Note: the PDK is modified. The flow below ran on ASAP7 with modified .lib files, in which the cells' delays, pin capacitances and power were randomly rescaled. The results are therefore not those of the original ASAP7. The other PDK files (.lef, .gds, wire RC) are unchanged.

--- config.mk ---
export PLATFORM = asap7
export DESIGN_NAME = logistic_score_engine_flat
export DESIGN_NICKNAME = d
export VERILOG_FILES = /design/src/rtl/logistic_score_engine_if.sv /design/src/rtl/logistic_score_engine.sv /design/src/flat_wrapper.sv
export SDC_FILE = /design/constraint.sdc
export NUM_CORES = 1
export LEC_CHECK = 0
export ABC_AREA = 0
export ABC_CLOCK_PERIOD_IN_PS = 1910
export BUFFER_PORTS_ARGS = -buffer_cell BUFx3_ASAP7_75t_R
export CORE_ASPECT_RATIO = 0.9
export CORE_MARGIN = 1
export CORE_UTILIZATION = 37
export CORNER = TC
export CTS_BUF_LIST = BUFx4_ASAP7_75t_R
export DETAILED_ROUTE_END_ITERATION = 7
export HOLD_SLACK_MARGIN = 6.0
export PLACE_DENSITY = 0.64
export SYNTH_ARGS = -nofsm -noshare
export SYNTH_HDL_FRONTEND = slang
export SYNTH_SLANG_ARGS = --single-unit
export TC_NLDM_LIB_FILES = /design/modified/asap7sc7p5t_AO_RVT_TT_nldm_211120.lib /design/modified/asap7sc7p5t_INVBUF_RVT_TT_nldm_220122.lib /design/modified/asap7sc7p5t_OA_RVT_TT_nldm_211120.lib /design/modified/asap7sc7p5t_SIMPLE_RVT_TT_nldm_211120.lib /design/modified/asap7sc7p5t_SEQ_RVT_TT_nldm_220123.lib
export TNS_END_PERCENT = 5
--- constraint.sdc ---
# times in ps, capacitances in fF
create_clock -name clock -period 1910 [get_ports clock]
set_input_delay 477.5 -clock clock [delete_from_list [all_inputs] [get_ports clock]]
set_output_delay 477.5 -clock clock [all_outputs]
set_load 0.5 [all_outputs]
--- src/rtl/logistic_score_engine_if.sv ---
// Register-file bus between the score engine (master) and the pixel/weight register file (slave).
// Latency: reads return data on rf_data_out one cycle after the rf_en_read strobe.
// Backpressure: none; the master owns the bus outright while it drives it.
//
// Signals:
//   rf_address   register-file address
//   rf_en_read   read strobe
//   rf_en_write  write strobe
//   rf_data_in   write data towards the register file
//   rf_data_out  read data from the register file
interface logistic_score_engine_if #(
  parameter int DATA_WIDTH = 24,
  parameter int ADDR_DEPTH = 12
);
  logic [ADDR_DEPTH-1:0] rf_address;
  logic                  rf_en_read;
  logic                  rf_en_write;
  logic [DATA_WIDTH-1:0] rf_data_in;
  logic [DATA_WIDTH-1:0] rf_data_out;

  modport master (
    output rf_address,
    output rf_en_read,
    output rf_en_write,
    output rf_data_in,
    input  rf_data_out
  );

  modport slave (
    input  rf_address,
    input  rf_en_read,
    input  rf_en_write,
    input  rf_data_in,
    output rf_data_out
  );
endinterface

--- src/rtl/logistic_score_engine.sv ---
// Dot-product scorer: bias + sum(pixel x weight) over N_PIXELS RGB words, saturated, written back.
// Latency: start sampled at edge k -> busy from cycle k+1, done pulse in cycle k+2N+5.
// Backpressure: none; the engine owns the register-file bus while busy=1 and ignores start until idle.
//
// Ports:
//   clock, rst    rising-edge clock, asynchronous active-high reset
//   control_reg   start bit (register 0, bit 0)
//   rf            register-file bus (master side)
//   busy          engine owns the bus (external mux select)
//   done          one-cycle pulse after result written and start bit cleared
//   score/is_cat  last saturated score and decision (accumulator >= 0), held until next run
module logistic_score_engine #(
  parameter int DATA_WIDTH  = 24,
  parameter int ADDR_DEPTH  = 12,
  parameter int N_PIXELS    = 1024,
  parameter int BIAS_ADDR   = 1,
  parameter int RESULT_ADDR = 2,
  parameter int PIX_BASE    = 16,
  parameter int WGT_BASE    = 2048,
  parameter int ACC_WIDTH   = 32
) (
  input  logic                     clock,
  input  logic                     rst,
  input  logic                     control_reg,
  logistic_score_engine_if.master  rf,
  output logic                     busy,
  output logic                     done,
  output logic [DATA_WIDTH-1:0]    score,
  output logic                     is_cat
);

  localparam int CNT_WIDTH = $clog2(N_PIXELS) + 1;
  localparam logic [CNT_WIDTH-1:0]  LAST_IDX = CNT_WIDTH'(N_PIXELS - 1);
  localparam logic [CNT_WIDTH-1:0]  CNT_ONE  = CNT_WIDTH'(1);
  localparam logic [ADDR_DEPTH-1:0] BIAS_A   = ADDR_DEPTH'(BIAS_ADDR);
  localparam logic [ADDR_DEPTH-1:0] RESULT_A = ADDR_DEPTH'(RESULT_ADDR);
  localparam logic [ADDR_DEPTH-1:0] PIX_A    = ADDR_DEPTH'(PIX_BASE);
  localparam logic [ADDR_DEPTH-1:0] CTRL_A   = '0;

  // Saturation bounds of a signed DATA_WIDTH result, held at accumulator width.
  localparam longint SAT_MAX_L = (longint'(1) << (DATA_WIDTH - 1)) - 1;
  localparam logic signed [ACC_WIDTH-1:0] SAT_MAX = ACC_WIDTH'(SAT_MAX_L);
  localparam logic signed [ACC_WIDTH-1:0] SAT_MIN = ACC_WIDTH'(-SAT_MAX_L - 1);

  typedef enum logic [2:0] {
    IDLE, RD_BIAS, RD_PIX, RD_WGT, LAST_ACC, WR_RESULT, CLR_CTRL, DONE
  } state_t;

  state_t                       state;
  logic [CNT_WIDTH-1:0]         idx;
  logic signed [ACC_WIDTH-1:0]  acc;
  logic [DATA_WIDTH-1:0]        pix_q;

  logic signed [8:0]            pix_lane;
  logic signed [7:0]            wgt_lane;
  logic signed [16:0]           prod;
  logic signed [ACC_WIDTH-1:0]  lane_sum;
  logic signed [ACC_WIDTH-1:0]  acc_sum;
  logic signed [ACC_WIDTH-1:0]  bias_ext;

  function automatic logic [DATA_WIDTH-1:0] sat_score(input logic signed [ACC_WIDTH-1:0] a);
    if (a > SAT_MAX)      return SAT_MAX[DATA_WIDTH-1:0];
    else if (a < SAT_MIN) return SAT_MIN[DATA_WIDTH-1:0];
    else                  return a[DATA_WIDTH-1:0];
  endfunction

  // Pixel lanes are unsigned, weight lanes signed; each product fits in 17 signed bits.
  // rf_data_out carries the weight of the previous element whenever acc_sum is consumed.
  always_comb begin
    pix_lane = '0;
    wgt_lane = '0;
    prod     = '0;
    lane_sum = '0;
    for (int l = 0; l < 3; l++) begin
      pix_lane = $signed({1'b0, pix_q[8*l +: 8]});
      wgt_lane = $signed(rf.rf_data_out[8*l +: 8]);
      prod     = 17'(pix_lane) * 17'(wgt_lane);
      lane_sum = lane_sum + ACC_WIDTH'(prod);
    end
    acc_sum  = acc + lane_sum;
    bias_ext = {{(ACC_WIDTH-DATA_WIDTH){rf.rf_data_out[DATA_WIDTH-1]}}, rf.rf_data_out};
  end

  // Bus outputs are set on the edge entering the state that owns them, so every
  // strobe/address is registered and lines up with the state it belongs to.
  always_ff @(posedge clock or posedge rst) begin
    if (rst) begin
      state          <= IDLE;
      idx            <= '0;
      acc            <= '0;
      pix_q          <= '0;
      busy           <= 1'b0;
      done           <= 1'b0;
      score          <= '0;
      is_cat         <= 1'b0;
      rf.rf_address  <= '0;
      rf.rf_en_read  <= 1'b0;
      rf.rf_en_write <= 1'b0;
      rf.rf_data_in  <= '0;
    end else begin
      rf.rf_en_read  <= 1'b0;
      rf.rf_en_write <= 1'b0;
      done           <= 1'b0;
      case (state)
        IDLE: begin
          if (control_reg) begin
            state         <= RD_BIAS;
            busy          <= 1'b1;
            rf.rf_en_read <= 1'b1;
            rf.rf_address <= BIAS_A;
          end
        end
        RD_BIAS: begin
          state         <= RD_PIX;
          idx           <= '0;
          rf.rf_en_read <= 1'b1;
          rf.rf_address <= PIX_A;
        end
        RD_PIX: begin
          // First visit: bias is on the data bus. Later: previous weight is on it.
          acc           <= (idx == '0) ? bias_ext : acc_sum;
          state         <= RD_WGT;
          rf.rf_en_read <= 1'b1;
          rf.rf_address <= ADDR_DEPTH'(WGT_BASE + int'(idx));
        end
        RD_WGT: begin
          pix_q <= rf.rf_data_out;
          idx   <= idx + CNT_ONE;
          if (idx == LAST_IDX) begin
            state <= LAST_ACC;
          end else begin
            state         <= RD_PIX;
            rf.rf_en_read <= 1'b1;
            rf.rf_address <= ADDR_DEPTH'(PIX_BASE + int'(idx) + 1);
          end
        end
        LAST_ACC: begin
          acc            <= acc_sum;
          state          <= WR_RESULT;
          rf.rf_en_write <= 1'b1;
          rf.rf_address  <= RESULT_A;
          rf.rf_data_in  <= sat_score(acc_sum);
        end
        WR_RESULT: begin
          score          <= sat_score(acc);
          is_cat         <= ~acc[ACC_WIDTH-1];
          state          <= CLR_CTRL;
          rf.rf_en_write <= 1'b1;
          rf.rf_address  <= CTRL_A;
          rf.rf_data_in  <= '0;
        end
        CLR_CTRL: begin
          state <= DONE;
          done  <= 1'b1;
        end
        DONE: begin
          // Start bit was cleared by the CLR_CTRL write, so IDLE will not retrigger.
          state <= IDLE;
          busy  <= 1'b0;
        end
        default: state <= IDLE;
      endcase
    end
  end

endmodule

--- src/flat_wrapper.sv ---
// flat-port wrapper written by rule: the top's interface ports become plain ports
module logistic_score_engine_flat 
#(
  parameter int DATA_WIDTH  = 24,
  parameter int ADDR_DEPTH  = 12,
  parameter int N_PIXELS    = 1024,
  parameter int BIAS_ADDR   = 1,
  parameter int RESULT_ADDR = 2,
  parameter int PIX_BASE    = 16,
  parameter int WGT_BASE    = 2048,
  parameter int ACC_WIDTH   = 32
)
  (clock, rst, control_reg, busy, done, score, is_cat, rf_rf_address, rf_rf_en_read, rf_rf_en_write, rf_rf_data_in, rf_rf_data_out);
  logistic_score_engine_if #(.DATA_WIDTH(DATA_WIDTH), .ADDR_DEPTH(ADDR_DEPTH)) rf_i ();
  input  logic clock;
  input  logic rst;
  input  logic control_reg;
  output logic busy;
  output logic done;
  output logic [DATA_WIDTH-1:0] score;
  output logic is_cat;
  output wire logic [$bits(rf_i.rf_address)-1:0] rf_rf_address;
  output wire logic [$bits(rf_i.rf_en_read)-1:0] rf_rf_en_read;
  output wire logic [$bits(rf_i.rf_en_write)-1:0] rf_rf_en_write;
  output wire logic [$bits(rf_i.rf_data_in)-1:0] rf_rf_data_in;
  input wire logic [$bits(rf_i.rf_data_out)-1:0] rf_rf_data_out;
  assign rf_rf_address = rf_i.rf_address;
  assign rf_rf_en_read = rf_i.rf_en_read;
  assign rf_rf_en_write = rf_i.rf_en_write;
  assign rf_rf_data_in = rf_i.rf_data_in;
  assign rf_i.rf_data_out = rf_rf_data_out;
  logistic_score_engine #(.DATA_WIDTH(DATA_WIDTH), .ADDR_DEPTH(ADDR_DEPTH), .N_PIXELS(N_PIXELS), .BIAS_ADDR(BIAS_ADDR), .RESULT_ADDR(RESULT_ADDR), .PIX_BASE(PIX_BASE), .WGT_BASE(WGT_BASE), .ACC_WIDTH(ACC_WIDTH)) u_core (.clock(clock), .rst(rst), .control_reg(control_reg), .rf(rf_i), .busy(busy), .done(done), .score(score), .is_cat(is_cat));
endmodule
--- asap7_excerpts/config.mk ---
# Some lines of asap7/config.mk
# The design's config.mk overrides what is set with ?=.
export DONT_USE_CELLS          = *x1p*_ASAP7* *xp*_ASAP7*
export DONT_USE_CELLS          += SDF* ICG*
export IO_PLACER_H             ?= M4
export IO_PLACER_V             ?= M5
export PLACE_DENSITY ?= 0.60
export MIN_ROUTING_LAYER       ?= M2
export MIN_CLK_ROUTING_LAYER   ?= M4
export MAX_ROUTING_LAYER       ?= M7
--- asap7_excerpts/tech.lef ---
# Some lines of asap7/lef/asap7_tech_1x_201209.lef
LAYER M1
  TYPE ROUTING ;
  DIRECTION VERTICAL ;
  PITCH 0.036 ;
  WIDTH 0.018 ;
END M1
LAYER M2
  TYPE ROUTING ;
  DIRECTION HORIZONTAL ;
  WIDTH 0.018 ;
  PITCH 0.045 0.036 ;
END M2
LAYER M3
  TYPE ROUTING ;
  DIRECTION VERTICAL ;
  PITCH 0.036 ;
  WIDTH 0.018 ;
END M3
LAYER M4
  TYPE ROUTING ;
  DIRECTION HORIZONTAL ;
  PITCH 0.048 ;
  WIDTH 0.024 ;
END M4
LAYER M5
  TYPE ROUTING ;
  DIRECTION VERTICAL ;
  PITCH 0.048 ;
  WIDTH 0.024 ;
END M5
LAYER M6
  TYPE ROUTING ;
  DIRECTION HORIZONTAL ;
  PITCH 0.064 ;
  WIDTH 0.032 ;
END M6
LAYER M7
  TYPE ROUTING ;
  DIRECTION VERTICAL ;
  PITCH 0.064 ;
  WIDTH 0.032 ;
  TYPE ROUTING ;
  DIRECTION VERTICAL ;
END M7
# Some lines of asap7/lef/asap7sc7p5t_28_R_1x_220121a.lef
SITE asap7sc7p5t
  CLASS CORE ;
  SIZE 0.054 BY 0.270 ;
END asap7sc7p5t
--- asap7_excerpts/setRC.tcl ---
# Some lines of asap7/setRC.tcl
# Resistance in kohm and capacitance in fF, per um of wire. Final timing uses extracted values instead.
set_layer_rc -layer M2 -resistance 4.62311E-02 -capacitance 1.84542E-01
set_layer_rc -layer M3 -resistance 3.63251E-02 -capacitance 1.53955E-01
set_layer_rc -layer M4 -resistance 2.03083E-02 -capacitance 1.89434E-01
set_layer_rc -layer M5 -resistance 1.93005E-02 -capacitance 1.71593E-01
set_layer_rc -layer M6 -resistance 1.18619E-02 -capacitance 1.76146E-01
set_layer_rc -layer M7 -resistance 1.25311E-02 -capacitance 1.47030E-01
set_wire_rc -signal -resistance 3.23151E-02 -capacitance 1.73323E-01
set_wire_rc -clock -resistance 5.13971E-02 -capacitance 1.44549E-01
--- asap7_excerpts/modified/cells.lib ---
/* modified .lib (not the original values) */
/* Excerpt of the modified library that the flow read. It holds, for a selection of cell families,
   the type with the most instances after synthesis of run 1. Some cells of the worst setup path
   after layout of run 1 are included. Some of that path's arcs have their delay table, with only
   the index points near the path's slews and loads. Of an arc's conditions, only those that set its
   delay on the path are kept. Further tables are examples, with their first few index points only.
   All files have the units and conditions of the first. Other cells, attributes and tables are
   omitted. */
/* /design/modified/asap7sc7p5t_AO_RVT_TT_nldm_211120.lib (modified) */
library (asap7sc7p5t_AO_RVT_TT_nldm_211120) {
  delay_model : table_lookup;
  capacitive_load_unit (1,ff);
  leakage_power_unit : "1pW";
  time_unit : "1ps";
  voltage_unit : "1V";
  input_threshold_pct_fall : 50;
  input_threshold_pct_rise : 50;
  nom_voltage : 0.7;
  output_threshold_pct_fall : 50;
  output_threshold_pct_rise : 50;
  slew_lower_threshold_pct_fall : 10;
  slew_lower_threshold_pct_rise : 10;
  slew_upper_threshold_pct_fall : 90;
  slew_upper_threshold_pct_rise : 90;
  lu_table_template (delay_template_7x7_x1) {
    variable_1 : input_net_transition;
    variable_2 : total_output_net_capacitance;
  }
  cell (AO21x1_ASAP7_75t_R) {
    area : 0.08748;
    leakage_power () {
      value : 53.3865;
    }
    pin (Y) {
      direction : output;
      function : "(A1 * A2) + (B)";
      max_capacitance : 46.08;
    }
    pin (A1) {
      direction : input;
      capacitance : 0.839598;
    }
    pin (A2) {
      direction : input;
      capacitance : 0.86073;
    }
    pin (B) {
      direction : input;
      capacitance : 0.861813;
    }
  }
  cell (AO221x2_ASAP7_75t_R) {
    area : 0.16038;
    pin (Y) {
      direction : output;
      function : "(A1 * A2) + (B1 * B2) + (C)";
      max_capacitance : 92.16;
      timing () {
        related_pin : "B1";
        timing_sense : positive_unate;
        timing_type : combinational;
        when : "(A1 * !A2 * B2 * !C)";
        cell_rise (delay_template_7x7_x1) {
          index_1 ("80, 160, 320");
          index_2 ("1.44, 2.88");
          values ( \
            "48.6097, 53.001", \
            "61.7116, 66.423", \
            "79.1925, 84.6072" \
          );
        }
      }
    }
    pin (A1) {
      direction : input;
      capacitance : 0.711738;
    }
    pin (A2) {
      direction : input;
      capacitance : 0.660072;
    }
    pin (B1) {
      direction : input;
      capacitance : 0.781514;
    }
    pin (B2) {
      direction : input;
      capacitance : 0.731921;
    }
    pin (C) {
      direction : input;
      capacitance : 0.726737;
    }
  }
}
/* /design/modified/asap7sc7p5t_INVBUF_RVT_TT_nldm_220122.lib (modified) */
library (asap7sc7p5t_INVBUF_RVT_TT_nldm_211120) {
  lu_table_template (delay_template_7x7_x1) {
    variable_1 : input_net_transition;
    variable_2 : total_output_net_capacitance;
  }
  cell (BUFx2_ASAP7_75t_R) {
    area : 0.0729;
    leakage_power () {
      value : 103.684;
    }
    pin (Y) {
      direction : output;
      function : "A";
      max_capacitance : 92.16;
    }
    pin (A) {
      direction : input;
      capacitance : 0.673192;
    }
  }
  cell (BUFx3_ASAP7_75t_R) {
    area : 0.08748;
    pin (Y) {
      direction : output;
      function : "A";
      max_capacitance : 92.16;
      timing () {
        related_pin : "A";
        timing_sense : positive_unate;
        timing_type : combinational;
        cell_rise (delay_template_7x7_x1) {
          index_1 ("5, 10, 20");
          index_2 ("11.52, 23.04");
          values ( \
            "25.0658, 37.9787", \
            "26.5495, 39.4532", \
            "29.1994, 42.1078" \
          );
        }
      }
    }
    pin (A) {
      direction : input;
      capacitance : 0.793283;
    }
  }
  cell (INVx1_ASAP7_75t_R) {
    area : 0.04374;
    leakage_power () {
      value : 25.0678;
    }
    pin (Y) {
      direction : output;
      function : "!A";
      max_capacitance : 46.08;
      timing () {
        related_pin : "A";
        timing_sense : negative_unate;
        timing_type : combinational;
        cell_rise (delay_template_7x7_x1) {
          index_1 ("20, 40");
          index_2 ("1.44, 2.88, 5.76");
          values ( \
            "19.0857, 26.4558, 40.5719", \
            "25.8732, 35.2951, 49.9524" \
          );
        }
      }
    }
    pin (A) {
      direction : input;
      capacitance : 0.719116;
    }
  }
}
/* /design/modified/asap7sc7p5t_OA_RVT_TT_nldm_211120.lib (modified) */
library (asap7sc7p5t_OA_RVT_TT_nldm_211120) {
  lu_table_template (delay_template_7x7_x1) {
    variable_1 : input_net_transition;
    variable_2 : total_output_net_capacitance;
  }
  cell (OA211x2_ASAP7_75t_R) {
    area : 0.11664;
    pin (Y) {
      direction : output;
      function : "(A1 * B * C) + (A2 * B * C)";
      max_capacitance : 92.16;
      timing () {
        related_pin : "A2";
        timing_sense : positive_unate;
        timing_type : combinational;
        cell_rise (delay_template_7x7_x1) {
          index_1 ("20, 40, 80");
          index_2 ("2.88, 5.76");
          values ( \
            "37.917, 45.5649", \
            "44.0905, 51.7576", \
            "52.8604, 60.6466" \
          );
        }
      }
    }
    pin (A1) {
      direction : input;
      capacitance : 0.566187;
    }
    pin (A2) {
      direction : input;
      capacitance : 0.599613;
    }
    pin (B) {
      direction : input;
      capacitance : 0.456822;
    }
    pin (C) {
      direction : input;
      capacitance : 0.469167;
    }
  }
  cell (OA21x2_ASAP7_75t_R) {
    area : 0.10206;
    leakage_power () {
      value : 126.254;
    }
    pin (Y) {
      direction : output;
      function : "(A1 * B) + (A2 * B)";
      max_capacitance : 92.16;
    }
    pin (A1) {
      direction : input;
      capacitance : 0.643433;
    }
    pin (A2) {
      direction : input;
      capacitance : 0.678474;
    }
    pin (B) {
      direction : input;
      capacitance : 0.664279;
    }
  }
}
/* /design/modified/asap7sc7p5t_SIMPLE_RVT_TT_nldm_211120.lib (modified) */
library (asap7sc7p5t_SIMPLE_RVT_TT_nldm_211120) {
  lu_table_template (delay_template_7x7_x1) {
    variable_1 : input_net_transition;
    variable_2 : total_output_net_capacitance;
  }
  power_lut_template (power_template_7x7_x1) {
    variable_1 : input_transition_time;
    variable_2 : total_output_net_capacitance;
  }
  cell (AND2x2_ASAP7_75t_R) {
    area : 0.08748;
    leakage_power () {
      value : 85.378;
    }
    pin (Y) {
      direction : output;
      function : "(A * B)";
      max_capacitance : 92.16;
      timing () {
        related_pin : "B";
        timing_sense : positive_unate;
        timing_type : combinational;
        cell_fall (delay_template_7x7_x1) {
          index_1 ("20, 40");
          index_2 ("1.44, 2.88");
          values ( \
            "25.1037, 28.2878", \
            "31.7576, 35.0522" \
          );
        }
      }
    }
    pin (A) {
      direction : input;
      capacitance : 0.63799;
    }
    pin (B) {
      direction : input;
      capacitance : 0.694745;
    }
  }
  cell (FAx1_ASAP7_75t_R) {
    area : 0.20412;
    leakage_power () {
      value : 129.435;
    }
    pin (CON) {
      direction : output;
      function : "(!A * !B) + (!A * !CI) + (!B * !CI)";
      max_capacitance : 46.08;
      internal_power () {
        related_pin : "CI";
        when : "(!A * B)";
        rise_power (power_template_7x7_x1) {
          index_1 ("5, 10, 20");
          index_2 ("0.72, 1.44, 2.88");
          values ( \
            "0.353907, 0.355281, 0.356583", \
            "0.351404, 0.352614, 0.354215", \
            "0.343765, 0.347434, 0.349704" \
          );
        }
      }
    }
    pin (SN) {
      direction : output;
      function : "(A * B * !CI) + (A * !B * CI) + (!A * B * CI) + (!A * !B * !CI)";
      max_capacitance : 46.08;
      timing () {
        related_pin : "B";
        timing_sense : non_unate;
        timing_type : combinational;
        cell_fall (delay_template_7x7_x1) {
          index_1 ("5, 10, 20, 40, 80, 160");
          index_2 ("0.72, 1.44, 2.88, 5.76");
          values ( \
            "27.6904, 37.9934, 58.14, 98.2995", \
            "28.645, 38.9572, 59.2413, 99.4282", \
            "30.8635, 41.3278, 61.5443, 101.846", \
            "35.5222, 45.8349, 66.0633, 106.216", \
            "43.6692, 55.1135, 76.2233, 116.236", \
            "54.8766, 68.5426, 92.8868, 135.635" \
          );
        }
      }
    }
    pin (A) {
      direction : input;
      capacitance : 2.53947;
    }
    pin (B) {
      direction : input;
      capacitance : 2.77543;
    }
    pin (CI) {
      direction : input;
      capacitance : 2.0773;
    }
  }
  cell (NAND2x1_ASAP7_75t_R) {
    area : 0.08748;
    leakage_power () {
      value : 58.3907;
    }
    pin (Y) {
      direction : output;
      function : "(!A) + (!B)";
      max_capacitance : 46.08;
      timing () {
        related_pin : "A";
        timing_sense : negative_unate;
        timing_type : combinational;
        cell_rise (delay_template_7x7_x1) {
          index_1 ("5, 10, 20");
          index_2 ("0.72, 1.44");
          values ( \
            "7.57528, 9.73915", \
            "8.82752, 11.0624", \
            "11.498, 13.6908" \
          );
        }
      }
    }
    pin (A) {
      direction : input;
      capacitance : 1.45557;
    }
    pin (B) {
      direction : input;
      capacitance : 1.45579;
    }
  }
  cell (NOR2x1_ASAP7_75t_R) {
    area : 0.08748;
    leakage_power () {
      value : 61.5471;
    }
    pin (Y) {
      direction : output;
      function : "(!A * !B)";
      max_capacitance : 46.08;
      timing () {
        related_pin : "A";
        timing_sense : negative_unate;
        timing_type : combinational;
        cell_rise (delay_template_7x7_x1) {
          index_1 ("5, 10, 20");
          index_2 ("0.72, 1.44");
          values ( \
            "7.31197, 9.52236", \
            "8.49657, 10.7244", \
            "10.3774, 12.8564" \
          );
        }
      }
    }
    pin (A) {
      direction : input;
      capacitance : 1.1015;
    }
    pin (B) {
      direction : input;
      capacitance : 1.1189;
    }
  }
  cell (OR3x1_ASAP7_75t_R) {
    area : 0.08748;
    leakage_power () {
      value : 47.4175;
    }
    pin (Y) {
      direction : output;
      function : "(A) + (B) + (C)";
      max_capacitance : 46.08;
    }
    pin (A) {
      direction : input;
      capacitance : 0.703896;
    }
    pin (B) {
      direction : input;
      capacitance : 0.658144;
    }
    pin (C) {
      direction : input;
      capacitance : 0.658484;
    }
  }
  cell (OR4x1_ASAP7_75t_R) {
    area : 0.10206;
    pin (Y) {
      direction : output;
      function : "(A) + (B) + (C) + (D)";
      max_capacitance : 46.08;
      timing () {
        related_pin : "A";
        timing_sense : positive_unate;
        timing_type : combinational;
        cell_rise (delay_template_7x7_x1) {
          index_1 ("10, 20, 40, 80");
          index_2 ("1.44, 2.88");
          values ( \
            "14.0468, 18.5347", \
            "16.2927, 20.7864", \
            "19.3147, 23.8895", \
            "23.2458, 27.786" \
          );
        }
      }
    }
    pin (A) {
      direction : input;
      capacitance : 0.709448;
    }
    pin (B) {
      direction : input;
      capacitance : 0.656707;
    }
    pin (C) {
      direction : input;
      capacitance : 0.651855;
    }
    pin (D) {
      direction : input;
      capacitance : 0.675006;
    }
  }
  cell (TIEHIx1_ASAP7_75t_R) {
    area : 0.04374;
    leakage_power () {
      value : 0.675161;
    }
    pin (H) {
      direction : output;
      function : "1";
    }
  }
  cell (XNOR2x2_ASAP7_75t_R) {
    area : 0.16038;
    leakage_power () {
      value : 127.73;
    }
    pin (Y) {
      direction : output;
      function : "(A * B) + (!A * !B)";
      max_capacitance : 92.16;
      internal_power () {
        related_pin : "B";
        when : "!A";
        rise_power (power_template_7x7_x1) {
          index_1 ("5, 10, 20");
          index_2 ("1.44, 2.88");
          values ( \
            "0.812887, 0.825898", \
            "0.806315, 0.818787", \
            "0.796637, 0.809109" \
          );
        }
      }
    }
    pin (A) {
      direction : input;
      capacitance : 1.23527;
    }
    pin (B) {
      direction : input;
      capacitance : 1.19424;
    }
  }
  cell (XOR2x2_ASAP7_75t_R) {
    area : 0.16038;
    pin (Y) {
      direction : output;
      function : "(A * !B) + (!A * B)";
      max_capacitance : 92.16;
      timing () {
        related_pin : "A";
        timing_sense : negative_unate;
        timing_type : combinational;
        when : "B";
        cell_rise (delay_template_7x7_x1) {
          index_1 ("20, 40, 80");
          index_2 ("2.88, 5.76, 11.52");
          values ( \
            "39.5938, 45.9088, 57.47", \
            "44.6563, 50.9759, 62.5161", \
            "51.8938, 58.2021, 69.7287" \
          );
        }
      }
    }
    pin (A) {
      direction : input;
      capacitance : 1.16946;
    }
    pin (B) {
      direction : input;
      capacitance : 1.23448;
    }
  }
}
/* /design/modified/asap7sc7p5t_SEQ_RVT_TT_nldm_220123.lib (modified) */
library (asap7sc7p5t_SEQ_RVT_TT_nldm_220123) {
  lu_table_template (delay_template_7x7) {
    variable_1 : input_net_transition;
    variable_2 : total_output_net_capacitance;
  }
  power_lut_template (passive_power_template_7x1) {
    variable_1 : input_transition_time;
  }
  cell (DFFASRHQNx1_ASAP7_75t_R) {
    area : 0.37908;
    leakage_power () {
      value : 181.79;
    }
    pin (QN) {
      direction : output;
      function : "IQN";
      max_capacitance : 46.08;
      timing () {
        related_pin : "CLK";
        timing_sense : non_unate;
        timing_type : rising_edge;
        cell_rise (delay_template_7x7) {
          index_1 ("5, 10");
          index_2 ("0.72, 1.44, 2.88");
          values ( \
            "60.0046, 66.0729, 76.0519", \
            "62.0225, 68.0889, 78.0746" \
          );
        }
      }
    }
    pin (CLK) {
      direction : input;
      capacitance : 0.569366;
      internal_power () {
        when : "(!D * !RESETN * !SETN * !QN)";
        rise_power (passive_power_template_7x1) {
          index_1 ("5, 10");
          values ( \
            "0.440573, 0.435778" \
          );
        }
      }
    }
    pin (D) {
      direction : input;
      capacitance : 0.690865;
    }
    pin (RESETN) {
      direction : input;
      capacitance : 0.909942;
    }
    pin (SETN) {
      direction : input;
      capacitance : 1.32772;
    }
    ff (IQN,IQNN) {
      clear : "!SETN";
      clocked_on : "CLK";
      next_state : "!D";
      preset : "!RESETN";
    }
  }
}
(results with the modified .lib)
; Word-level counts from Yosys, hierarchy flattened
; Cells that the tools add are included.
[totals]
ff_bits = 135
input_bits = 27
output_inout_bits = 65
wordCells = 69
[classes]
addsub = 7
mul = 3
order_cmp = 4
n_eq_ne = 10
mux = 21
bitwise_logic = 1
n_reduce_logical = 11
[ops]
columns = cell, n
row1 = $mux 24, 4
row2 = $pmux 12 s6, 1
row3 = $gt 32x24->1 const B, 2
row4 = $lt 32x24->1 const B, 2
row5 = $pmux 32 s2, 1
row6 = $mul 9x8->17, 3
row7 = $pmux 24 s2, 1
row8 = $add 32x32->32, 1
row9 = $mux 32, 1
row10 = $mux 12, 2
row11 = $pmux 3 s8, 1
row12 = $pmux 11 s2, 1
row13 = $add 18x17->19, 1
row14 = $add 17x17->18, 1
row15 = $add 12x11->12 const A, 1
row16 = $add 12x2->12 const B, 1
row17 = $add 5x11->12 const A, 1
row18 = $eq 3x3->1 const B, 4
row19 = $add 11x1->11 const B, 1
row20 = $eq 11x10->1 const B, 1
row21 = $logic_not 11->1, 1
row22 = $reduce_bool 2->1, 4
row23 = $eq 3x2->1 const B, 2
row24 = $mux 3, 2
row25 = 11 further kinds, 17

; Longest topological paths before layout
; Gate-level depths: netlist of run 1.
[depth]
word_depth = 8
mapped_depth = 37
depth_no_buf = 35

; Least setup slack after synthesis of run 1
; Ideal clock, no wire load.
[synth_timing]
path_type = input port to flip-flop
start = in rf_rf_data_out[4]
end = reg u_core.rf.rf_data_in[1] (netlist name)
setup_time_ps = 24.6
arrival_ps = 1575.7
required_time_ps = 1885.4
path_slack_ps = 309.7
stages = 35
path_buffers = 2
cell_sequence = BUFx2 -> AND2x2 -> XNOR2x2 -> XNOR2x2 -> FAx1 -> INVx1 -> FAx1 -> INVx1 -> FAx1 -> INVx1 -> FAx1 -> INVx1 -> FAx1 -> INVx1 -> FAx1 -> INVx1 -> FAx1 -> INVx1 -> FAx1 -> FAx1 -> INVx1 -> FAx1 -> INVx1 -> AND2x2 -> OA221x2 -> OR4x1 -> AOI211x1 -> OA211x2 -> OR4x1 -> AND5x2 -> AND4x1 -> AND5x1 -> OA21x2 -> BUFx3 -> AO221x2
[synth_between]
elab_chain_cells = 8
word_cells_on_any_way = 9
classes_between = 3 x add/sub / 1 x mul / 2 x order compare / 3 x mux
[synth_rtl]
columns = item, line
row1 = start: declaration, flat_wrapper.sv:26  ; input wire logic [$bits(rf_i.rf_data_out)-1:0] rf_rf_data_out;
row2 = $mul 9x8->17 *, logistic_score_engine.sv:77  ; prod = 17'(pix_lane) * 17'(wgt_lane);
row3 = $add 17x17->18 *, logistic_score_engine.sv:78  ; lane_sum = lane_sum + ACC_WIDTH'(prod);
row4 = $add 18x17->19 *, logistic_score_engine.sv:78
row5 = $add 32x32->32 *, logistic_score_engine.sv:80  ; acc_sum = acc + lane_sum;
row6 = $lt 32x24->1, logistic_score_engine.sv:63  ; else if (a < SAT_MIN) return SAT_MIN[DATA_WIDTH-1:0];
row7 = $mux 24, logistic_score_engine.sv:63
row8 = $mux 24 *, logistic_score_engine.sv:62  ; if (a > SAT_MAX) return SAT_MAX[DATA_WIDTH-1:0];
row9 = $pmux 24 s2 *, logistic_score_engine.sv:104  ; case (state)
; Mark *: on every way between the ends. The rest lies on a longest branch, timed or not.
; A chain may end at the register's enable or synchronous reset.

; Worst setup path after layout of run 1
[layout_timing]
start = in rf_rf_data_out[10]
end = reg u_core.rf.rf_data_in[6] (netlist name)
[layout_between]
elab_chain_cells = 8
word_cells_on_any_way = 9
classes_between = 3 x add/sub / 1 x mul / 2 x order compare / 3 x mux
[layout_rtl]
columns = item, line
row1 = $mul 9x8->17 *, logistic_score_engine.sv:77
row2 = $add 17x17->18 *, logistic_score_engine.sv:78
row3 = $add 18x17->19 *, logistic_score_engine.sv:78
row4 = $add 32x32->32 *, logistic_score_engine.sv:80
row5 = $lt 32x24->1, logistic_score_engine.sv:63
row6 = $mux 24, logistic_score_engine.sv:63
row7 = $mux 24 *, logistic_score_engine.sv:62
row8 = $pmux 24 s2 *, logistic_score_engine.sv:104
; Marked as above.

; The excerpt's cells in the synthesized netlist of run 1
[synth_cells_by_type]
columns = cell_type, n, total_area_um2
row1 = INVx1, 414, 18.108
row2 = AND2x2, 189, 16.534
row3 = FAx1, 159, 32.455
row4 = DFFASRHQNx1, 135, 51.176
row5 = XNOR2x2, 122, 19.566
row6 = AO21x1, 117, 10.235
row7 = NAND2x1, 105, 9.185
row8 = BUFx2, 91, 6.634
row9 = OA21x2, 67, 6.838
row10 = OA211x2, 48, 5.599
row11 = NOR2x1, 48, 4.199
row12 = OR3x1, 42, 3.674
row13 = XOR2x2, 28, 4.491
row14 = AO221x2, 25, 4.010
row15 = OR4x1, 15, 1.531
row16 = BUFx3, 3, 0.262
row17 = TIEHIx1, 1, 0.044
row18 = types not in the excerpt (29), 309, 36.669
row19 = total, 1918, 231.210

; Slew, load and delay along the final worst setup path of run 1
; Loads are pin plus wire capacitance. Wire resistance can move a delay away from a plain table lookup.
[layout_path_start]
path_type = input port to flip-flop
port_arrival_ps = 477.5
[layout_path_arcs]
columns = cell_type, pins, edge_in_out, wire_delay_in_ps, input_transition_ps, fanout, load_cap_fF, arc_delay_ps, out_arrival_ps
row1 = BUFx3, A -> Y, rise -> rise, 0.1, 0.3, 13, 12.82, 23.9, 501.5
row2 = AND2x2, B -> Y, rise -> rise, 2.3, 37.8, 2, 2.07, 31.1, 534.9
row3 = AND3x1, C -> Y, rise -> rise, 0.2, 17.4, 1, 2.92, 36.9, 572.0
row4 = FAx1, B -> SN, rise -> fall, 0.2, 34.6, 2, 2.46, 58.3, 630.5
row5 = XOR2x2, A -> Y, fall -> rise, 0.2, 57.2, 1, 2.92, 47.7, 678.5
row6 = FAx1, B -> SN, rise -> fall, 0.2, 19.1, 1, 1.43, 40.7, 719.4
row7 = INVx1, A -> Y, fall -> rise, 0.2, 35.3, 1, 2.92, 33.3, 752.9
row8 = FAx1, B -> SN, rise -> fall, 0.2, 41.6, 1, 0.84, 37.6, 790.7
row9 = INVx1, A -> Y, fall -> rise, 0.0, 22.9, 1, 2.82, 27.4, 818.1
row10 = FAx1, B -> SN, rise -> fall, 0.1, 37.2, 1, 0.77, 35.5, 853.7
row11 = INVx1, A -> Y, fall -> rise, 0.1, 21.8, 1, 2.16, 23.4, 877.2
row12 = FAx1, CI -> SN, rise -> rise, 0.1, 30.3, 1, 1.36, 39.9, 917.2
row13 = (+9 left out), -, -, -, -, -, -, -, -
row14 = INVx1, A -> Y, rise -> fall, 0.1, 48.2, 2, 1.50, 24.1, 1235.7
row15 = AND2x2, B -> Y, fall -> fall, 0.1, 26.8, 1, 1.09, 26.6, 1262.4
row16 = OA221x2, B2 -> Y, fall -> fall, 0.1, 11.6, 2, 2.09, 39.3, 1301.8
row17 = OR4x1, B -> Y, fall -> fall, 0.3, 18.5, 2, 2.88, 36.7, 1338.8
row18 = AOI211x1, A1 -> Y, fall -> rise, 0.2, 22.7, 3, 2.43, 27.2, 1366.2
row19 = OA211x2, A2 -> Y, rise -> rise, 0.4, 41.7, 4, 4.66, 48.7, 1415.3
row20 = OR4x1, A -> Y, rise -> rise, 1.0, 33.0, 1, 1.45, 18.2, 1434.5
row21 = AND5x2, E -> Y, rise -> rise, 0.2, 13.2, 3, 2.42, 45.1, 1479.7
row22 = AND4x1, D -> Y, rise -> rise, 0.1, 21.2, 1, 0.89, 34.2, 1514.0
row23 = AND5x1, E -> Y, rise -> rise, 0.1, 16.7, 1, 0.80, 43.7, 1557.8
row24 = OA21x2, A2 -> Y, rise -> rise, 0.1, 17.6, 23, 22.81, 69.4, 1627.3
row25 = AO221x2, B1 -> Y, rise -> rise, 14.8, 133.6, 1, 0.90, 55.7, 1697.7
[layout_capture]
arrival_ps = 1697.8
required_time_ps = 1962.9
path_slack_ps = 265.2

(results with the modified .lib)
==> results of run 1 <==
[cell usage in the layout (no fill, tap or decap), types with 13 or more instances in the layout]
cell         instances
BUFx3               94
OA211x2             48
AND3x1              62
OR4x1               15
AOI21x1             27
AO32x1              13
OA21x2              67
NAND2x1            105
OR2x2               37
FAx1               159
TIEHIx1            135
OAI21x1             43
INVx1              413
XOR2x2              28
XNOR2x2            122
NOR2x1              48
AO21x1             117
AND4x1              22
AO221x2             25
MAJx2               30
BUFx4               17
AND2x2             189
OR3x1               42
DFFASRHQNx1        135
[cell families after synthesis]
family	synth area share, %
AND/OR/NAND/NOR	21.13
XOR/XNOR	10.63
adder cells (fa/ha/maj)	15.74
other	0.01892
AO/OA/AOI/OAI	19.28
buffers and inverters	11.07
flip-flops	22.13
[final cells by class]
class / instances / area share, %
Clock buffer: 17 / 0.6964
Clock inverter: 15 / 1.223
Inverter: 414 / 7.286
Multi-Input combinational cell: 1270 / 61.97
Sequential cell: 135 / 20.54
Tap cell: 218 / 2.551
Tie cell: 135 / 2.370
Timing Repair Buffer: 95 / 3.359
[critical path: cells and delay by family]
family                     cells  cell delay (ps)
adders and majority gates     10              390
AOI/OAI and AO/OA              5              240
xor gates and xnor gates       1               48
buffers and inverters          9              247
and+or+nand+nor                8              272
[per-stage QoR]
step | hold slack (ps) | cells | worst slack, ps
final | 66.94 | 2299 | 265.2
after global routing | 70.08 | 2299 | 231.0
after CTS | 67.98 | 2299 | 280.2
after detailed placement | 69.37 | 2267 | 193.3
after global placement | 68.64 | 2267 | 199.6
after floorplan | 66.70 | 2052 | 309.7
[registers in the layout, indices dropped and copies added, names as in the netlist]
signal and flops:
u_core.acc 32, u_core.pix_q 24, u_core.rf.rf_data_in 24, u_core.score 24, u_core.rf.rf_address 12, u_core.idx 11, u_core.state 3, u_core.busy 1
u_core.done 1, u_core.is_cat 1, u_core.rf.rf_en_read 1, u_core.rf.rf_en_write 1
[path summary, 6_finish.rpt]
kind	start	end	slack [ps]	cells after the start
setup / recovery	rf_rf_data_out[10]	u_core.rf.rf_data_in[6]	265	33
setup reg to reg	u_core.pix_q[10]	u_core.rf.rf_data_in[6]	484	28
hold / removal	u_core.score[17]	u_core.score[17]	67	1
min in group asynchronous	rst	u_core.busy	410	2
max in group asynchronous	rst	u_core.score[2]	1331	3
hold reg to reg	u_core.score[17]	u_core.score[17]	67	1
[routing by layer]
layer | vias to the layer above | wire [µm]
M1 | 5915 | -
M2 | 9595 | 2058
M5 | 4 | 112
M7 | - | 0
M3 | 1035 | 2551
M6 | 0 | 2
M4 | 91 | 587
==> flow_results.org, run 1 <==
** Worst setup path
- Worst Path Arrival :: 1698 ps
- Critical path launch point type :: primary input
- Setup Crit Path Kind :: in -> reg
- The largest individual stage delay along the critical path comes from the cell OA21x2.
- Capturing element type of the critical path :: register
- In this design, the critical path's most frequently occurring cell is FAx1.
- Maximum fanout along the worst path :: 23
- At the worst endpoint, the required time is 1963 ps.
- Critical Path Max Stage Delay :: ~69 ps

** Floorplan
- Pin placement for this block handled 92 I/O pins.
- In this run the vertical extent of the chip is approximately 26 µm.
- Once the floorplan was initialized, standard cells occupied ~37% of the core.
- The die covers 729.0 µm².
- Area of the core :: 617.7 µm²
- Placement row count :: 87
- The die is 28.35 µm wide.

** GRT
- Across every metal layer, demand over resource in global routing totals 8.981%.
- M4 Usage GRT :: around 2.9%
- Global routing finished with a remaining overflow of 0.
- Vias in the first global route :: 15290
- Layer carrying the most global-route usage :: M2
- Entering global routing, the biggest net connects slightly below 100 pins.
- M3 Usage GRT :: about 17%
- Wire length of the first global-routing pass :: 8355 µm
- Global Route M2 Usage :: 22.03%

** Synthesis
- Post-synthesis async set-or-reset flop share :: 100.0%
- Top cells by area in the synthesized netlist :: DFFASRHQNx1 (22%), FAx1 (14%), XNOR2x2 (8.5%)
- INVx1 is the most common cell in the netlist.
- Most common library cells after synthesis :: INVx1 (414), AND2x2 (189), FAx1 (159), DFFASRHQNx1 (135), XNOR2x2 (122)
- Fraction of synthesized cell area taken by the top area cell type :: 22.13%
- Sequential fraction of the synthesis area :: 22.13%
- Synthesis produced ~1900 cells.
- The mapped netlist covers 231.2 µm².
- Dividing the synthesized area by the synthesized cell count gives roughly 0.12 µm².
- Number of unique standard cell types used by synthesis :: 46
- Area leader, netlist :: DFFASRHQNx1
- Synthesis inferred ~140 register bits.
- For this run, the number of Yosys warnings is 1.
- The most used flip-flop cell after synthesis is DFFASRHQNx1.

** Layout
- Number of inserted filler cells in the final layout :: roughly 3100
- Sequential cell area in the final layout :: between 50 and 60 µm²
- Post-route design area :: 249.1 µm²
- Fraction of layout cells with a size suffix above 1 :: 33.40%
- 0 antenna diodes ended up in the layout.
- Area of the multi-input gates :: around 150 µm²
- Compared with the post-synthesis result, the final layout area differs by 7.756%.
- At the end of the flow, the number of nets in the layout was 2254.
- Cells fill between 40% and 50% of the core in the end.

** Drt
- First drt pass iteration count :: 4
- Drc violations :: 0
- The final layout contains routed wiring with a total length of about 5300 µm.
- Dividing the detail-routed wire length by the instance count gives about 2.3 µm.
- Via Count :: ~17000
- In this run the remaining antenna-violating nets after routing total 0.
- After the first detailed-routing iteration, the DRC count stood at 421.
- Post-detailed-route via-to-cell ratio :: 7.238

** Timing
- Endpoints failing setup :: 0
- Final Max Tran Viols :: 0
- Final Hold Fails :: 0
- Slew Limit Headroom :: 17.67%
- Slew of the pin with the lowest slew margin :: ~260 ps
- Dividing the final minimum period by the clock period gives 86.12%.
- Fmax :: 608.0 MHz
- Fin Clk Skew :: 7.050 ps
- Setup total negative slack :: 0 ps
- Setup repair after global routing left no endpoint under its margin.
- Min Clock Period, post-route :: 1645 ps

** Clocking
- Hold repair after CTS inserted 0 buffers.
- CTS tree :: done
- Inserted Clock Buffers :: 17
- The cell sitting at the root of the clock tree is a BUFx4.
- Clk sink count :: between 100 and 150
- The H-tree was split into 4 levels.
- Post-CTS setup buffer count :: 0
- After clock tree synthesis, the clock-pin slew on the worst setup and hold paths is between 20 and 30 ps.
- CTS Buffer Depth :: 2
- Quantity of gates resized following cts :: 0
- Insertion delay of the later-clocked pin in the worst-skew pair :: about 77 ps

** Outcome
- The flow ran to the end, and the final reports show no timing, DRC or antenna violations.

** Placement
- Area post-placement :: about 240 µm²
- Number of port buffers :: 91
- HPWL after DPL :: 4257 µm
- Placer Congestion :: 0.5910

** Min path
- Hold/Removal Path Class :: reg -> reg

** Job
- The tool flagged a number of max-cap violations equal to 0.
Power of run 1 is not shown: default switching activity piles up to over one toggle a cycle in this logic, so the estimate is an artifact.
==> run 2, diff against run 1 <==
--- a/config.mk
+++ b/config.mk
@@ -14,6 +14,7 @@
 export CORNER = TC
 export CTS_BUF_LIST = BUFx4_ASAP7_75t_R
 export DETAILED_ROUTE_END_ITERATION = 7
+export GPL_TIMING_DRIVEN = 0
 export HOLD_SLACK_MARGIN = 6.0
 export PLACE_DENSITY = 0.64
 export SYNTH_ARGS = -nofsm -noshare
(results with the modified .lib)
==> run 2 against run 1 <==
Setup slack got worse by 14 ps. First-iteration DRC count fell by 0.48%. Worst hold slack improved by 0.89 ps. Utilization rose by 0.96 points. Register-to-register slack improved by 9 ps. Critical path depth rose by 1. Die area did not move. Wire length rose by 2.9%. Via count rose by 2.5%. Critical path type unchanged.
==> flow_results.org, run 2 (synthesis gave the netlist of run 1 again) <==
** Drt
- The total wire length came to 5466 µm (was 5312 µm).
- First drt pass iteration count :: 4 (unchanged)
- The starting DRC count in detailed routing came to 419 (was 421).
- The number of vias in the routed layout is 17050 (was 16640).
- Post-detailed-route via-to-cell ratio :: 7.149 (was 7.238)
- The post-route antenna net violation count came to 0 (unchanged).
- Drc violations :: 0 (unchanged)
- The average wire per cell in the routed design is 2.292 µm (was 2.311 µm).

** Worst setup path
- The kind of cell adding the most delay to the critical path was adder cells (unchanged).
- The buffering stage count on the worst path with inverters included came to 11 (was 9).
- The largest stage delay on the critical path was 76 ps (was 69 ps).
- Worst Path Required :: 1961 ps (was 1963 ps)
- Slack of the worst reg-to-reg path :: 493 ps (was 484 ps)
- Maximum fanout along the worst path :: 10 (was 23)
- Library cell contributing the largest single delay on the critical path :: FAx1 (was OA21x2)
- The category of the critical setup timing path was in -> reg (unchanged).
- The critical path launch point type was a primary input (unchanged).
- The kind of end point of the critical path is a register (unchanged).
- Most prevalent standard cell on the critical path :: FAx1 (unchanged)
- The data arrival time of the critical path is 1710 ps (was 1698 ps).

** Floorplan
- The full die area was 729.0 µm² (unchanged).
- The chip width is 28.35 µm (unchanged).
- Starting utilization of the core area :: 37.43% (unchanged)
- Area of the core :: 617.7 µm² (unchanged)
- The number of rows in the core area was 87 (unchanged).
- The number of I/O pins was 92 (unchanged).
- Die extent in y :: 25.72 µm (unchanged)

** Layout
- The area overhead of the layout relative to synthesis was 10.32% (was 7.756%).
- Max FFs per register :: 32 (unchanged)
- Most used cells in the layout excluding fill and tap cells: INVx1 (413), AND2x2 (189), FAx1 (159), DFFASRHQNx1 (135), TIEHIx1 (135) (unchanged).
- Post-layout nets :: 2341 (was 2254)
- The total inserted antenna cells came to 0 (unchanged).
- Fraction of layout cells with a size suffix above 1 :: 36.04% (was 33.40%)
- Final standard cell count with taps included and fillers excluded :: 2385 (was 2299)
- The most common cell after layout, fill and taps aside is INVx1 (unchanged).
- Register with the highest flop count :: u_core.acc (unchanged)

** Timing
- The post-layout worst setup margin came to 250.9 ps (was 265.2 ps).
- Portion of the clock cycle consumed by the worst path in the final layout :: 86.86% (was 86.12%)
- Slew Limit Headroom :: 48.67% (was 17.67%)
- Min Clock Period, post-route :: 1659 ps (was 1645 ps)
- Fmax :: 602.8 MHz (was 608.0 MHz)
- Final Hold Fails :: 0 (unchanged)
- Slew of the pin with the lowest slew margin :: 164.2 ps (was 263.5 ps)
- The final-report setup violation count was 0 (unchanged).
- Fin Clk Skew :: 9.625 ps (was 7.050 ps)
- Unrepaired setup endpoints after global routing :: false (unchanged)
- Worst hold slack :: 67.82 ps (was 66.94 ps)
- The sum of negative setup slack is 0 ps (unchanged).
- The max-slew violation total from the final report came to 0 (unchanged).

** GRT
- Maximum number of pins on one net before global-route repair :: 37 (was 98)
- The via count of the first global-routing pass is 15570 (was 15290).
- The final global-route overflow total is 0 (unchanged).
- Wire length of the first global-routing pass :: 8450 µm (was 8355 µm)
- The overall track demand over capacity in global routing is 9.149% (was 8.981%).

** Clocking
- H-Tree Depth :: 4 (unchanged)
- The clock tree from TritonCTS was done (unchanged).
- The post-cts hold buffer count is 0 (unchanged).
- Quantity of gates resized following cts :: 0 (unchanged)
- The clock sink count came to 135 (unchanged).
- The buffer cell driving the clock tree root was BUFx4 (unchanged).
- The count of buffers added by post-CTS timing repair for setup is 0 (unchanged).
- The clock slew at the register clock pins of the worst setup and hold paths was 25 ps (was 26 ps).
- The largest buffer count on any clock path is 2 (unchanged).
- Insertion delay of the later-clocked pin in the worst-skew pair :: 79 ps (was 77 ps)
- The number of buffers inserted during clock tree synthesis is 17 (unchanged).

** Job
- The max-capacitance violation count was 0 (unchanged).

** Placement
- The placer congestion estimate was 0.5838 (was 0.5910).
- The post-placement setup slack was 182.7 ps (was 193.3 ps).
- The number of instances in the placed design was 2354 (was 2267).
- The sum of net half-perimeters after detailed placement was 4566 µm (was 4257 µm).
- The number of buffer cells added on primary ports was 80 (was 91).

** Outcome
- Outcome :: completed (unchanged)

** Min path
- The path class of the lowest-slack min-delay path was reg -> reg (unchanged).
run 2: changes by cell type in the layout (fill, tap and decap cells not counted), moves of 3 or more:
| cell | before | now |
|---|---|---|
| INVx2 | 0 | 4 |
| BUFx3 | 94 | 83 |
| CKINVDCx5p33 | 5 | 1 |
| BUFx6f | 1 | 4 |
| BUFx2 | 0 | 91 |
run 2: layout make-up:
| type | count | area, µm² |
|---|---|---|
| multi-input cells | 1270 | 154.4 |
| fillers | 3166 | 362.7 |
| tie cells | 135 | 5.905 |
| clock inverters | 13 | 1.239 |
| flip-flops and latches | 135 | 51.18 |
| well taps | 218 | 6.357 |
| inverters | 414 | 18.15 |
| clock buffers | 18 | 1.837 |
| plain buffers | 98 | 7.480 |
| repair buffers | 84 | 8.515 |
run 2: per-layer routing:
metal,wire (µm),track usage [%],up-vias
M2,2108,22.44,9817
M4,572,2.448,100
M3,2655,17.79,1036
M1,-,-,6095
M7,0,0,-
M5,128,2.061,2
M6,0,0,0
run 2: worst reg2reg max path: cells and delay by family, from the launching register on:
family / cells / stage delay, ps
and+or+nand+nor: 7 / 260
DFF: 1 / 102
adders and majority gates: 11 / 440
buffers and inverters: 12 / 398
AOI/OAI and AO/OA: 5 / 198
run 2: path summary, 6_finish.rpt:
| path | startpoint | endpoint | depth (start not counted) |
|---|---|---|---|
| worst min-delay path | u_core.score[10] | u_core.score[10] | 1 |
| min in group asynchronous | rst | u_core.done | 2 |
| max in group asynchronous | rst | u_core.score[4] | 5 |
| worst max-delay path | rf_rf_data_out[3] | u_core.rf.rf_data_in[21] | 34 |
| worst min register to register | u_core.score[10] | u_core.score[10] | 1 |
| worst max register to register | u_core.pix_q[5] | u_core.rf.rf_data_in[21] | 35 |
run 2: metrics by stage:
stage                     area, µm²  util (%)
after global placement        250.4     40.54
final                         255.1     41.29
after detailed placement      252.0     40.79
after CTS                     255.1     41.29
after floorplan               237.1         -
after global routing          255.1     41.29
Power of run 2 is left out for the same reason.
==> run 3, diff against run 2 <==
--- a/config.mk
+++ b/config.mk
@@ -8,7 +8,7 @@
 export ABC_AREA = 0
 export ABC_CLOCK_PERIOD_IN_PS = 1910
 export BUFFER_PORTS_ARGS = -buffer_cell BUFx3_ASAP7_75t_R
-export CORE_ASPECT_RATIO = 0.9
+export CORE_ASPECT_RATIO = 0.7
 export CORE_MARGIN = 1
 export CORE_UTILIZATION = 37
 export CORNER = TC
(results with the modified .lib)
==> run 3 against run 2 <==
Clock-buffer cell count did not move. Clock skew is 3.5 ps lower. Sequential share of layout area about the same. Critical endpoint is now u_core.rf.rf_data_in[20].
==> flow_results.org, run 3 (synthesis gave the netlist of run 1 again) <==
** Clocking
- The number of buffers inserted during clock tree synthesis came to 17 (unchanged).
- CTS Buffer Depth :: 2 (unchanged)
- The buffer cell driving the clock tree root is BUFx4 (unchanged).
- Insertion delay of the later-clocked pin in the worst-skew pair :: 75 ps (was 79 ps)
- The clock tree from TritonCTS is done (unchanged).
- The clock slew at the register clock pins of the worst setup and hold paths came to 25 ps (about the same).
- The count of buffers added by post-CTS timing repair for setup is 0 (unchanged).
- Clk sink count :: 135 (unchanged)
- The post-CTS resize count was 0 (unchanged).
- H-Tree Depth :: 4 (unchanged)
- # hold bufs at CTS :: 0 (unchanged)

** Timing
- Portion of the clock cycle consumed by the worst path in the final layout :: 85.92% (was 86.86%)
- Min Clock Period, post-route :: 1641 ps (was 1659 ps)
- Slew Limit Headroom :: 48.88% (was 48.67%)
- The final-report setup violation count was 0 (unchanged).
- The sum of negative setup slack came to 0 ps (unchanged).
- Fmax :: 609.4 MHz (was 602.8 MHz)
- Fin Clk Skew :: 6.093 ps (was 9.625 ps)
- The final count of hold timing violations came to 0 (unchanged).
- The max-slew violation total from the final report was 0 (unchanged).
- Slew of the pin with the lowest slew margin :: 163.6 ps (was 164.2 ps)
- Unrepaired setup endpoints after global routing :: false (unchanged)

** Drt
- The average wire per cell in the routed design came to 2.396 µm (was 2.292 µm).
- Drc violations :: 0 (unchanged)
- The number of iterations in the first detailed-routing pass came to 6 (was 4).
- Sum of M4 wire segment lengths after detailed routing :: 777 µm (was 572 µm)
- Via Count :: 17530 (was 17050)
- The total wire length is 5658 µm (was 5466 µm).
- Post-detailed-route via-to-cell ratio :: 7.427 (was 7.149)
- The starting DRC count in detailed routing came to 554 (was 419).
- The routed length on M2 came to 2304 µm (was 2108 µm).
- The routed wire length on M3 was 2473 µm (was 2655 µm).
- Post-DRT Antenna Nets :: 0 (unchanged)

** Min path
- Beginning of the worst hold path :: u_core.score[6] (was u_core.score[10])
- The number of instances on the worst hold path is 1 (unchanged).
- Hold/Removal Path Class :: reg -> reg (unchanged)
- The worst min-delay path endpoint was u_core.score[6] (was u_core.score[10]).

** Worst setup path
- Maximum fanout along the worst path :: 10 (unchanged)
- The critical path launch point type was a primary input (unchanged).
- The register-to-register setup slack is 517 ps (was 493 ps).
- The terminus of the critical flop-to-flop path is u_core.rf.rf_data_in[20] (was u_core.rf.rf_data_in[21]).
- Reg-to-reg startpoint :: u_core.pix_q[4] (was u_core.pix_q[5])
- Worst Path Arrival :: 1691 ps (was 1710 ps)
- Register-to-Register Path Depth :: 35 (unchanged)
- The largest stage delay on the critical path came to 66 ps (was 76 ps).
- Library cell contributing the largest single delay on the critical path :: FAx1 (unchanged)
- The cell occurring most often along the worst timing path is FAx1 (unchanged).
- Worst Path Required :: 1960 ps (was 1961 ps)
- The kind of end point of the critical path was a register (unchanged).
- The category of the critical setup timing path is in -> reg (unchanged).

** Placement
- Placer Congestion :: 0.6120 (was 0.5838)
- HPWL after DPL :: 4724 µm (was 4566 µm)
- Number of port buffers :: 80 (unchanged)

** GRT
- Vias in the first global route :: 15800 (was 15570)
- Gr ovfl total :: 0 (unchanged)
- Wire length of the first global-routing pass :: 8667 µm (was 8450 µm)
- The overall track demand over capacity in global routing came to 9.408% (was 9.149%).
- The largest net degree at the start of global routing came to 38 (was 37).

** Layout
- Most used cells in the layout excluding fill and tap cells :: INVx1 (413), AND2x2 (189), FAx1 (159), DFFASRHQNx1 (135), TIEHIx1 (135) (unchanged)
- Ant. Diodes :: 0 (unchanged)
- Post-layout nets :: 2341 (unchanged)
- The most common cell after layout, fill and taps aside was INVx1 (unchanged).
- The register containing the most flip-flops in the final layout is u_core.acc (unchanged).
- The area overhead of the layout relative to synthesis is 10.50% (was 10.32%).
- Max FFs per register :: 32 (unchanged)
- The share of layout cells above drive strength 1 came to 36.07% (was 36.04%).

** Floorplan
- Number of primary I/O pins :: 92 (unchanged)
- Die area :: 730.5 µm² (was 729.0 µm²)
- Die extent in y :: 22.92 µm (was 25.72 µm)
- Die boundary width :: 31.88 µm (was 28.35 µm)
- The initial core utilization was 37.31% (was 37.43%).
- Area of the core :: 619.7 µm² (was 617.7 µm²)
- The number of rows in the core area was 77 (was 87).

** Outcome
- Outcome :: completed (unchanged)

** Job
- Count of maximum capacitance violations :: 0 (unchanged)
run 3: how the worst max path moves through the flow:
| stage | start | end | slack [ps] | depth (start not counted) |
|---|---|---|---|---|
| finish | rf_rf_data_out[8] | u_core.rf.rf_data_in[20] | 269 | 35 |
| global route | rf_rf_data_out[8] | u_core.rf.rf_data_in[22] | 225 | 35 |
| CTS | rf_rf_data_out[8] | u_core.rf.rf_data_in[20] | 279 | 35 |
| detailed placement | rf_rf_data_out[8] | u_core.rf.rf_data_in[20] | 201 | 35 |
| global placement | rf_rf_data_out[8] | u_core.rf.rf_data_in[20] | 206 | 35 |
| floorplan | rf_rf_data_out[4] | u_core.rf.rf_data_in[1] | 310 | 35 |
run 3: layer usage:
layer  vias up  track usage (%)  share of wire (%)
M7           -                0                  0
M6           0                0                  0
M5           0            1.615                1.8
M4          82            3.808                 14
M3        1317            16.42                 44
M2       10050            24.70                 41
M1        6087                -                  -
run 3: worst max-delay path: cells and delay by family:
kind	cells	cell delay, ps
adder cells (fa/ha/maj)	10	379
buffers and inverters	11	307
AND/OR/NAND/NOR	7	235
AO/OA/AOI/OAI	5	192
XOR/XNOR	2	85
run 3: cell type report:
type,count,area (µm²)
Clock inverter,14,2.274
Fill cell,3134,364.2
Tap cell,193,5.628
Clock buffer,18,1.837
Timing Repair Buffer,84,8.631
Tie cell,135,5.905
Multi-Input combinational cell,1270,154.4
Buffer,98,7.480
Inverter,414,18.15
Sequential cell,135,51.18
run 3: metrics by stage:
step | setup WS, ps | utilization (%) | std cells | hold slack, ps | cell area (µm²)
global route | 224.7 | 41.23 | 2361 | 69.35 | 255.5
CTS | 278.9 | 41.23 | 2361 | 67.92 | 255.5
global placement | 205.7 | 40.29 | 2325 | 68.28 | 249.7
detailed placement | 201.0 | 40.56 | 2329 | 69.13 | 251.4
finish | 268.9 | 41.23 | 2361 | 66.87 | 255.5
floorplan | 309.7 | - | 2052 | 66.70 | 237.1
Power of run 3 is left out for the same reason.
